File: config.mk
export PLATFORM = asap7
export DESIGN_NAME = instr_mem_loader
export DESIGN_NICKNAME = d
export VERILOG_FILES = /design/src/rtl/instr_mem_loader.sv
export SDC_FILE = /design/constraint.sdc
export NUM_CORES = 1
export LEC_CHECK = 0
export BUFFER_PORTS_ARGS = -buffer_cell BUFx4_ASAP7_75t_R
export CAP_MARGIN = 0
export CELL_PAD_IN_SITES_DETAIL_PLACEMENT = 1
export CELL_PAD_IN_SITES_GLOBAL_PLACEMENT = 2
export CORE_MARGIN = 1.5
export CORE_UTILIZATION = 45
export CORNER = BC
export CTS_BUF_LIST = BUFx16f_ASAP7_75t_R
export CTS_CLUSTER_SIZE = 10
export DETAILED_ROUTE_END_ITERATION = 8
export PLACE_DENSITY = 0.92
export SYNTH_ARGS = -nofsm -noshare
export SYNTH_HDL_FRONTEND = slang
export SYNTH_SLANG_ARGS = --single-unit
File: constraint.sdc
# times in ps, capacitances in fF
create_clock -name i_clk -period 416 [get_ports i_clk]
set_input_delay 41.6 -clock i_clk [delete_from_list [all_inputs] [get_ports i_clk]]
set_output_delay 41.6 -clock i_clk [all_outputs]
set_load 5 [all_outputs]
File: src/rtl/instr_mem_loader.sv
// Boot loader: framed byte stream -> little-endian instruction words.
// Holds the CPU in reset until a full frame with a good checksum lands.
module instr_mem_loader #(
  parameter int DATA_WIDTH = 32,
  parameter int ADDR_WIDTH = 10
) (
  input  logic                  i_clk,
  input  logic                  i_reset_n,
  input  logic [7:0]            i_rx_data,
  input  logic                  i_rx_valid,
  output logic                  o_rx_ready,
  output logic                  o_mem_wr_en,
  output logic [ADDR_WIDTH-1:0] o_mem_wr_addr,
  output logic [DATA_WIDTH-1:0] o_mem_wr_data,
  output logic                  o_cpu_reset_n,
  output logic                  o_busy,
  output logic                  o_done,
  output logic                  o_error
);

  localparam logic [16:0] CAP = 17'(2 ** (ADDR_WIDTH - 2));

  typedef enum logic [2:0] {
    S_LEN_LO,
    S_LEN_HI,
    S_DATA,
    S_CHECK,
    S_DONE,
    S_ERROR
  } state_t;

  state_t      state;
  state_t      state_nxt;
  logic [15:0] len_q;
  logic [15:0] word_idx;
  logic [1:0]  byte_cnt;
  logic [7:0]  xsum;
  logic [23:0] word_buf;
  logic        accept;
  logic [15:0] len_full;
  logic        last_word;

  assign accept    = i_rx_valid & o_rx_ready;
  assign len_full  = {i_rx_data, len_q[7:0]};
  assign last_word = (word_idx == len_q - 16'd1);

  assign o_rx_ready    = (state != S_DONE) && (state != S_ERROR);
  assign o_busy        = (state == S_LEN_HI) || (state == S_DATA) ||
                         (state == S_CHECK);
  assign o_done        = (state == S_DONE);
  assign o_error       = (state == S_ERROR);
  assign o_cpu_reset_n = (state == S_DONE);

  always_ff @(posedge i_clk or negedge i_reset_n) begin
    if (!i_reset_n) state <= S_LEN_LO;
    else            state <= state_nxt;
  end

  always_comb begin
    state_nxt = state;
    unique case (state)
      S_LEN_LO: if (accept) state_nxt = S_LEN_HI;
      S_LEN_HI: begin
        if (accept) begin
          if ({1'b0, len_full} > CAP) state_nxt = S_ERROR;
          else if (len_full == 16'd0) state_nxt = S_CHECK;
          else                        state_nxt = S_DATA;
        end
      end
      S_DATA: begin
        if (accept && byte_cnt == 2'd3 && last_word)
          state_nxt = S_CHECK;
      end
      S_CHECK: begin
        if (accept)
          state_nxt = (i_rx_data == xsum) ? S_DONE : S_ERROR;
      end
      default: state_nxt = state;
    endcase
  end

  // Bytes shift in from the top, so after three bytes word_buf = {b2,b1,b0}.
  always_ff @(posedge i_clk or negedge i_reset_n) begin
    if (!i_reset_n) begin
      len_q         <= '0;
      word_idx      <= '0;
      byte_cnt      <= '0;
      xsum          <= '0;
      word_buf      <= '0;
      o_mem_wr_en   <= 1'b0;
      o_mem_wr_addr <= '0;
      o_mem_wr_data <= '0;
    end else begin
      o_mem_wr_en <= 1'b0;
      if (accept) begin
        unique case (state)
          S_LEN_LO: len_q[7:0]  <= i_rx_data;
          S_LEN_HI: len_q[15:8] <= i_rx_data;
          S_DATA: begin
            xsum     <= xsum ^ i_rx_data;
            byte_cnt <= byte_cnt + 2'd1;
            if (byte_cnt == 2'd3) begin
              o_mem_wr_en   <= 1'b1;
              o_mem_wr_addr <= {word_idx[ADDR_WIDTH-3:0], 2'b00};
              o_mem_wr_data <= {i_rx_data, word_buf};
              word_idx      <= word_idx + 16'd1;
            end else begin
              word_buf <= {i_rx_data, word_buf[23:8]};
            end
          end
          default: ;
        endcase
      end
    end
  end

endmodule

# After elaboration in Yosys (flattened, before gate mapping)
# Index checks and enable logic that the tools add are counted.
# totals
inputBits	11
elab_cells	56
output_inout_bits	48
register_bits	110
# classes
n_bitwise	3
order_cmp	1
n_mux	11
eq_ne	14
n_addsub	3
n_reduce_logical	14
# ops
operator	count
adder 16 x 1 -> 16 bit (second input constant)	1
equality test 16 bit	1
greater-than comparator 16 x 9 -> 1 bit (second input constant)	1
zero test 16 bit	1
subtractor 16 x 1 -> 16 bit (second input constant)	1
2-to-1 mux 3 bit	5
case mux 3 bit (4 select lines)	1
equality test 8 bit	1
XOR 8 bit	1
equality test 3 x 2 -> 1 bit (second input constant)	2
equality test 3 bit (second input constant)	2
inequality test 2 bit (second input constant)	3
inequality test 3 bit (second input constant)	2
AND reduction 2 bit	3
AND reduction 3 bit	2
2-to-1 mux 1 bit	5
AND reduction 5 bit	1
nonzero test 4 bit	1
equality test 3 x 1 -> 1 bit (second input constant)	1
logical AND 1 bit	3
zero test 3 bit	1
adder 2 x 1 -> 2 bit (second input constant)	1
equality test 2 bit (second input constant)	1
logical OR 1 bit	2
3 further kinds	3

# Depth between registers and ports, before layout
# Gate-level depths: netlist of the first run.
# depth
ltp_word	7
depth_mapped	10
depth_no_buf	7

# Worst setup path before layout of the first run
# No wires, ideal clock.
# synth_timing
path_type	register to register
startpoint	reg state[2]
endpoint	reg word_idx[13]
n_path_buf	2
path_slack_ps	137.6
arrival_time_ps	263.9
stages_incl_launch_ff	10
required_ps	401.5
cell_sequence	DFFASRHQNx1 NAND2x1 OR5x1 BUFx3 OR5x1 BUFx3 OR4x1 OR4x1 OAI21x1 AND2x4
# synth_between
elab_chain_cells	4
word_cells_on_any_way	6
# synth_lines
item	line_no	source
start, declared	32	state_t state;
start signal, assigned	56	else state <= state_nxt;
inequality test 3 bit	47	assign o_rx_ready = (state != S_DONE) && (state != S_ERROR);
logical AND 1 bit	47	
bitwise AND 1 bit	43	assign accept = i_rx_valid & o_rx_ready;
AND reduction 3 bit (no line) *	n/a	
end signal, assigned	106	word_idx <= word_idx + 16'd1;
end, declared	35	logic [15:0] word_idx;
# Mark *: on every way between the ends. The rest lies on a longest branch, timed or not.
# A chain may end at the register's enable or synchronous reset.

# Worst setup path in the final report of the first run
# layout_timing
startpoint	reg state[0]
endpoint	reg word_idx[13]
# The elaborated chain is that of the path after synthesis.

==> impl_metrics.yaml, run 1 <==
logic_synthesis:
  yosysWarnings: 1
  synth_top_area_cell: "DFFASRHQNx1"
  syn_area_um2: 79.2
  ys_top_cells_by_area: "DFFASRHQNx1 (53%), XNOR2x2 (8.1%), OA21x2 (4.9%)"
  yosysTopAreaCellShare_pct: 52.6
  ys_seq_area_share_pct: 52.6
  synth_ff_type: "DFFASRHQNx1"
  syn_area_per_cell_um2: 0.158
  synthCells: 500
  ys_seq_elements: 110
  ys_types: 32
  synthArstFlopShare_pct: 100
run_status:
  outcome: "finished, final reports clean"
cts:
  root_buffer: "BUFx16f"
  clk_pin_slew_ps: 11
  hold_buffers: 0
  cts.sinks: 110
  cts_tree: "done"
  clockBufferDepth: 2
  cts_setup_buffers: 0
  numCtsBuffers: 9
  ctsResizeCount: 0
  cts_max_level: 3
  insertion_delay_ps: 40
timing:
  maxSlewHeadroom_pct: 22.1
  drv_slew: 0
  clock.fmax_mhz: 3180
  post-route-period-util_pct: 75.6
  fin_setup_tns_ps: 0
  rsz0062_at_grt: "false"
  period_minus_slack_ps: 315
  timing.final.ws_setup_ps: 101
  clock_skew_ps: 4.57
  worst_pin_slew_ps: 249
  finalHoldViolations: 0
  setup_viol_count_final: 0
drt:
  drt_iter0_drc: 101
  drc: 0
  dr.pass1.iters: 4
  viasPerCell: 6.35
  final_antenna_net_count: 0
  routedWlPerCell_um: 1.93
  finalWirelength_um: 1450
  dr_total_vias: 4763
layout:
  antennaDiodeCount: 0
  fin_util_pct: 54.8
  fin_nets: 661
  layout_common_cells: "DFFASRHQNx1 (110), TIEHIx1 (110), BUFx4 (56), INVx1 (50), XNOR2x2 (40)"
  drive_gt1_share_pct: 32.1
  area_growth_pct: 18.6
die:
  fp.dieH_um: 16.3
  die_x_um: 16.3
  start_util_pct: 46.2
  core_area_um2: 171
  io_pins: 59
  rows: 48
  die_area_um2: 265
worst_setup_path:
  arrival_ps: 339
  crit_fanout: 16
  path_class: "flip-flop to flip-flop"
  cp-start-kind: "flip-flop"
  cp.required_ps: 441
  end_kind: "flip-flop"
place:
  place_ws_ps: 108
  hpwl_um: 1040
  io_buffer_count: 56
  gp_congestion: 0.562
global_route:
  grt_max_degree: 111
  grtUsageTotal_pct: 6.84
  grt_overflow: 0
  grt_pass1_wl_um: 2340
  grt_pass1_vias: 4604
power_and_ir_drop:
  leakage_nw: 54.0
  powerDensity_nw_per_um2: 12700
  finalPower_mw: 1.20
  ir_drop_uv: 4110
job:
  drv_cap: 0
hold_path:
  min_path_type: "primary input to flip-flop"
power by group:
group	switching (mW)	leakage, nW	internal, mW
registers	0.0658	12.8	0.388
logic	0.173	38.0	0.212
clock network	0.155	3.26	0.204
worst paths after layout:
kind                                                     end  cells after the start  slack (ps)                    start
max in group asynchronous              len_q[11]$_DFFE_PN0P_                      1         319                i_reset_n
worst min-delay path                   len_q[14]$_DFFE_PN0P_                      2          26             i_rx_data[6]
worst max register to register      word_idx[13]$_DFFE_PN0P_                      8         101     state[0]$_DFFE_PN0P_
worst min register to register       word_buf[3]$_DFFE_PN0P_                      1          41  word_buf[3]$_DFFE_PN0P_
min in group asynchronous       o_mem_wr_data[2]$_DFFE_PN0P_                      1          28                i_reset_n
worst max-delay path                word_idx[13]$_DFFE_PN0P_                      8         101     state[0]$_DFFE_PN0P_
critical path: stages, from the launching register on:
cell         delay [ps]
DFFASRHQNx1          63
INVx3                16
OR5x1                33
BUFx3                24
OR5x1                52
OR4x1                40
OR4x1                36
OAI21x1              12
AND2x4               16
flip-flops by register name, indices dropped and copies added (netlist names):
| name | cells |
|---|---|
| state | 3 |
| o_mem_wr_en | 1 |
| len_q | 16 |
| word_idx | 16 |
| word_buf | 24 |
| byte_cnt | 2 |
| xsum | 8 |
| o_mem_wr_data | 32 |
| o_mem_wr_addr | 8 |
kinds of logic (layout without fill, tap and decap cells):
logic type | Yosys count | after routing | share of synthesized area, %
AO/OA/AOI/OAI | 101 | 101 | 13.1
XOR/XNOR | 54 | 54 | 10.9
buffers and inverters | 80 | 124 | 5.65
flip-flops | 110 | 110 | 52.6
other | 2 | 112 | 0.110
AND/OR/NAND/NOR | 153 | 153 | 17.6
final cells by class:
type	count	area [um^2]
Fill cell	1110	77.5
Sequential cell	110	41.7
Multi-Input combinational cell	308	33.0
Timing Repair Buffer	58	5.95
Tie cell	112	4.90
Clock buffer	9	2.89
Tap cell	96	2.80
Inverter	51	2.27
Clock inverter	6	0.467
Yosys cell counts (5+ instances only):
cell / count
AOI21x1: 16
OR5x1: 5
NAND2x1: 38
XOR2x2: 13
OR3x1: 8
INVx1: 50
OR4x1: 11
BUFx2: 26
DFFASRHQNx1: 110
AO21x1: 36
OA21x2: 38
AND3x1: 11
NOR2x1: 29
AND2x2: 38
AND4x1: 7
OAI21x1: 6
XNOR2x2: 40
routing by layer:
metal | wire, um | global-route usage, %
M4 | 91 | 1.62
M2 | 574 | 15.6
M3 | 750 | 14.2
M5 | 30 | 1.85
M7 | 0 | 0
M6 | 0 | 0
metrics by stage:
stage / cells / hold WS, ps / area, um^2
after floorplan: 610 / 24.7 / 84.0
after global placement: 735 / 40.6 / 90.6
after detailed placement: 735 / 40.9 / 90.6
after CTS: 750 / 25.2 / 93.9
after global routing: 750 / 24.8 / 93.9
final: 750 / 26.5 / 93.9
(Power assumes the default switching activity.)
==> inputs of run 2 (changes only) <==
CORE_UTILIZATION = 42   (was 45)
PLACE_DENSITY = 0.87   (was 0.92)
clock period = 310 ps   (was 416 ps; I/O delays follow)
==> impl_metrics.yaml, run 2 (synthesis results as in run 1) <==
global_route:
  grt_pass1_vias: 4730
  grt_pass1_wl_um: 2420
  grt_overflow: 0
  grt_max_degree: 111
  grtUsageTotal_pct: 6.65
layout:
  fillCellCount: 1189
  drive_gt1_share_pct: 32.9
  fin_area_um2: 94.8
  largest_reg_flops: 32
  multi_input_area_um2: 33.0
  largestRegisters: "o_mem_wr_data x32, word_buf x24"
  fin_util_pct: 51.2
  area_growth_pct: 19.7
  stdcell_count: 760
  layout_common_cells: "DFFASRHQNx1 (110), TIEHIx1 (110), BUFx4 (56), INVx1 (49), XNOR2x2 (40)"
  regMostFlops: "o_mem_wr_data"
  fin_nets: 666
  antennaDiodeCount: 0
  seq_area_um2: 41.7
drt:
  drc: 0
  drt_iter0_drc: 73
  dr.pass1.iters: 3
  routedWlPerCell_um: 1.96
  final_antenna_net_count: 0
  m3_length_um: 777
  finalWirelength_um: 1490
  viasPerCell: 6.37
  m2Wirelength_um: 579
  dr_wl_m4_um: 98
  dr_total_vias: 4842
power_and_ir_drop:
  powerDensity_nw_per_um2: 17100
  finalPower_mw: 1.62
  leakage_nw: 54.7
  ir_drop_uv: 4840
cts:
  root_buffer: "BUFx16f"
  cts.sinks: 110
  clk_pin_slew_ps: 11
  cts_tree: "done"
  hold_buffers: 0
  cts_setup_buffers: 0
  cts_max_level: 3
  numCtsBuffers: 9
  insertion_delay_ps: 39
  ctsResizeCount: 0
  clockBufferDepth: 2
timing:
  rsz0062_at_grt: "false"
  clock.fmax_mhz: 3460
  hold_ws_ps: 17.0
  period_minus_slack_ps: 289
  maxSlewHeadroom_pct: 26.4
  fin_setup_tns_ps: 0
  timing.final.ws_setup_ps: 21.4
  drv_slew: 0
  setup_viol_count_final: 0
  post-route-period-util_pct: 93.1
  clock_skew_ps: 3.20
  finalHoldViolations: 0
  worst_pin_slew_ps: 236
place:
  place_ws_ps: 29.3
  gp_congestion: 0.540
  hpwl_um: 1090
  dp_cells: 744
  io_buffer_count: 56
  place_area_um2: 91.2
job:
  drv_cap: 0
worst_setup_path:
  crit_fanout: 7
  cpMaxStageDelayCell: "DFFASRHQNx1"
  crit_start: "state[2]$_DFFE_PN0P_"
  critPathMaxStageDelay_ps: 57
  end_kind: "flip-flop"
  arrival_ps: 312
  cp.required_ps: 334
  path_class: "flip-flop to flip-flop"
  rr_worst_depth: 7
  crit_chain: "NAND2x1 > OR5x1 > OR5x1 > OR4x1 > OR4x1 > OAI21x1 > AND2x4"
  reg2reg_from: "state[2]$_DFFE_PN0P_"
  endpoint: "word_idx[13]$_DFFE_PN0P_"
  cp-start-kind: "flip-flop"
  reg2reg_to: "word_idx[13]$_DFFE_PN0P_"
  reg2reg_slack_ps: 21
die:
  die_area_um2: 280
  io_pins: 59
  die_x_um: 16.7
  rows: 50
  fp.dieH_um: 16.7
  start_util_pct: 42.8
  core_area_um2: 185
hold_path:
  min_path_cells: 2
  min_path_type: "primary input to flip-flop"
run_status:
  outcome: "finished, final reports clean"
## run 2: changes by cell type in the layout (fill, tap and decap cells not counted), sizes merged
cell     before  now
CKINVDC       0    1
BUF          67   72
## run 2: how the worst min path moves through the flow
| stage | start | to |
|---|---|---|
| 6_report | i_rx_data[3] | len_q[3]$_DFFE_PN0P_ |
| 5_1_grt | i_rx_data[3] | len_q[3]$_DFFE_PN0P_ |
| 4_1_cts | i_rx_data[3] | len_q[3]$_DFFE_PN0P_ |
| 3_5_place_dp | word_buf[2]$_DFFE_PN0P_ | word_buf[2]$_DFFE_PN0P_ |
| 3_3_place_gp | word_buf[3]$_DFFE_PN0P_ | word_buf[3]$_DFFE_PN0P_ |
| 2_1_floorplan | i_reset_n | byte_cnt[0]$_DFFE_PN0P_ |
## run 2: metal layers
metal | global-route usage (%) | vias up | part of all wire (%)
M1 | - | 1803 | -
M6 | 0 | 0 | 0
M3 | 13.8 | 215 | 52
M4 | 1.66 | 42 | 6.6
M2 | 15.2 | 2782 | 39
M5 | 1.75 | 0 | 2.1
M7 | 0 | - | 0
## run 2: worst max-delay path, delay by kind of cell, from the launching register on
family	cells	cell delay, ps
compound gates	1	13
simple gates	6	201
flops	1	57
## run 2: where the power goes
group,total [mW],switching (mW),internal [mW]
sequential,0.601,0.0812,0.520
clock,0.484,0.210,0.274
combinational,0.534,0.243,0.291
## run 2: final cells by class
| type | instances | share of cell area [%] |
|---|---|---|
| multi-input cells | 308 | 34.8 |
| clock inverters | 7 | 0.754 |
| inverters | 51 | 2.40 |
| repair buffers | 63 | 6.80 |
| well taps | 100 | 3.08 |
| clock buffers | 9 | 3.05 |
| tie cells | 112 | 5.17 |
| flip-flops and latches | 110 | 44.0 |
==> inputs of run 3 (changes only) <==
clock period = 300 ps   (was 310 ps; I/O delays follow)
==> impl_metrics.yaml, run 3 (synthesis results as in run 1) <==
run_status:
  outcome: "finished, final reports clean"
worst_setup_path:
  cp_top_family: "simple AND/OR/NAND/NOR gates"
  arrival_ps: 303
  path_class: "flip-flop to flip-flop"
  crit_fanout: 13
  cp.required_ps: 325
  critPathMaxStageDelay_ps: 56
  cpMaxStageDelayCell: "AND4x1"
  cp-start-kind: "flip-flop"
  crit_chain: "AND4x1 > AND5x1 > XNOR2x2 > OR4x1 > OR5x1 > NAND2x1 > AO21x1"
  end_kind: "flip-flop"
  cp_num_buf_inv: 0
die:
  fp.dieH_um: 16.7
  start_util_pct: 42.8
  core_area_um2: 185
  io_pins: 59
  die_area_um2: 280
  rows: 50
  die_x_um: 16.7
layout:
  drive_gt1_share_pct: 32.9
  multi_input_area_um2: 33.0
  fin_util_pct: 51.3
  seq_area_um2: 41.7
  layout_common_cells: "DFFASRHQNx1 (110), TIEHIx1 (110), BUFx4 (56), INVx1 (50), XNOR2x2 (40)"
  fin_nets: 671
  regMostFlops: "o_mem_wr_data"
  largest_reg_flops: 32
  stdcell_count: 762
  antennaDiodeCount: 0
  area_growth_pct: 19.9
  fillCellCount: 1216
  largestRegisters: "o_mem_wr_data x32, word_buf x24"
drt:
  drt_iter0_drc: 96
  dr.pass1.iters: 3
  m3_length_um: 773
  routedWlPerCell_um: 1.97
  dr_total_vias: 4866
  viasPerCell: 6.39
  m2Wirelength_um: 592
  dr_wl_m4_um: 101
  drc: 0
  finalWirelength_um: 1500
  final_antenna_net_count: 0
timing:
  period_minus_slack_ps: 278
  fin_setup_tns_ps: 0
  maxSlewHeadroom_pct: 23.5
  rsz0062_at_grt: "false"
  post-route-period-util_pct: 92.8
  worst_pin_slew_ps: 245
  clock_skew_ps: 3.45
  drv_slew: 0
  finalHoldViolations: 0
  clock.fmax_mhz: 3590
  setup_viol_count_final: 0
job:
  drv_cap: 0
place:
  io_buffer_count: 56
  hpwl_um: 1100
  dp_cells: 749
  gp_congestion: 0.546
global_route:
  grt_pass1_wl_um: 2470
  grt_max_degree: 111
  grt_pass1_vias: 4844
  grt_overflow: 0
  grtUsageTotal_pct: 6.78
power_and_ir_drop:
  ir_drop_uv: 4720
  pwr-share-comb_pct: 34.0
  leakage_nw: 55.0
  seq_power_share_pct: 36.8
  p_int_mw: 1.12
  p_sw_mw: 0.548
  powerDensity_nw_per_um2: 17600
  switching_share_pct: 32.8
  clock_power_share_pct: 29.2
cts:
  root_buffer: "BUFx16f"
  cts_tree: "done"
  insertion_delay_ps: 39
  numCtsBuffers: 9
  cts_max_level: 3
  cts.sinks: 110
  ctsResizeCount: 0
  clk_pin_slew_ps: 11
  hold_buffers: 0
  cts_setup_buffers: 0
  clockBufferDepth: 2
hold_path:
  min_path_type: "primary input to flip-flop"
## run 3: changes by cell type in the layout (fill, tap and decap cells not counted), sizes merged
cell / previous run / this run
INV: 57 / 54
BUF: 72 / 77
## run 3: path summary, 6_finish.rpt
path                            depth (start not counted)                           end  slack, ps                    start
min in group asynchronous                               1  o_mem_wr_data[2]$_DFFE_PN0P_         17                i_reset_n
worst max-delay path                                    7          state[2]$_DFFE_PN0P_         22     len_q[1]$_DFFE_PN0P_
worst min register to register                          1       word_buf[3]$_DFFE_PN0P_         41  word_buf[3]$_DFFE_PN0P_
worst max register to register                          7          state[2]$_DFFE_PN0P_         22     len_q[1]$_DFFE_PN0P_
worst min-delay path                                    2          len_q[7]$_DFFE_PN0P_         15             i_rx_data[7]
max in group asynchronous                               1          len_q[1]$_DFFE_PN0P_        217                i_reset_n
## run 3: layout make-up
type | count | area share, %
Sequential cell | 110 | 43.9
Multi-Input combinational cell | 308 | 34.7
Timing Repair Buffer | 68 | 7.18
Tie cell | 112 | 5.16
Tap cell | 100 | 3.07
Clock buffer | 9 | 3.04
Inverter | 51 | 2.39
Clock inverter | 4 | 0.553
## run 3: through the flow
stage | hold WS [ps] | area (um^2) | setup slack [ps] | power [mW]
finish | 14.9 | 95.0 | 21.5 | 1.67
global route | 14.5 | 95.0 | 13.3 | 1.72
detailed placement | 41.1 | 91.6 | 25.3 | 1.19
CTS | 14.6 | 95.0 | 22.4 | 1.68
global placement | 40.8 | 91.6 | 31.9 | 1.18
floorplan | 13.1 | 84.0 | 21.6 | 1.08
## run 3: routing by layer
layer | vias to the layer above | share of wire [%] | GRT usage (%)
M1 | 1809 | - | -
M2 | 2810 | 39 | 15.5
M3 | 202 | 51 | 14.1
M4 | 45 | 6.7 | 1.44
M5 | 0 | 2.2 | 1.86
M6 | 0 | 0 | 0
M7 | - | 0 | 0
## run 3: power by group through the flow
stage	Sequential [mW]	Clock, mW	Combinational [mW]
floorplan	0.611	0	0.466
global placement	0.621	0	0.559
detailed placement	0.623	0	0.568
CTS	0.615	0.492	0.571
global route	0.620	0.509	0.593
finish	0.615	0.488	0.569
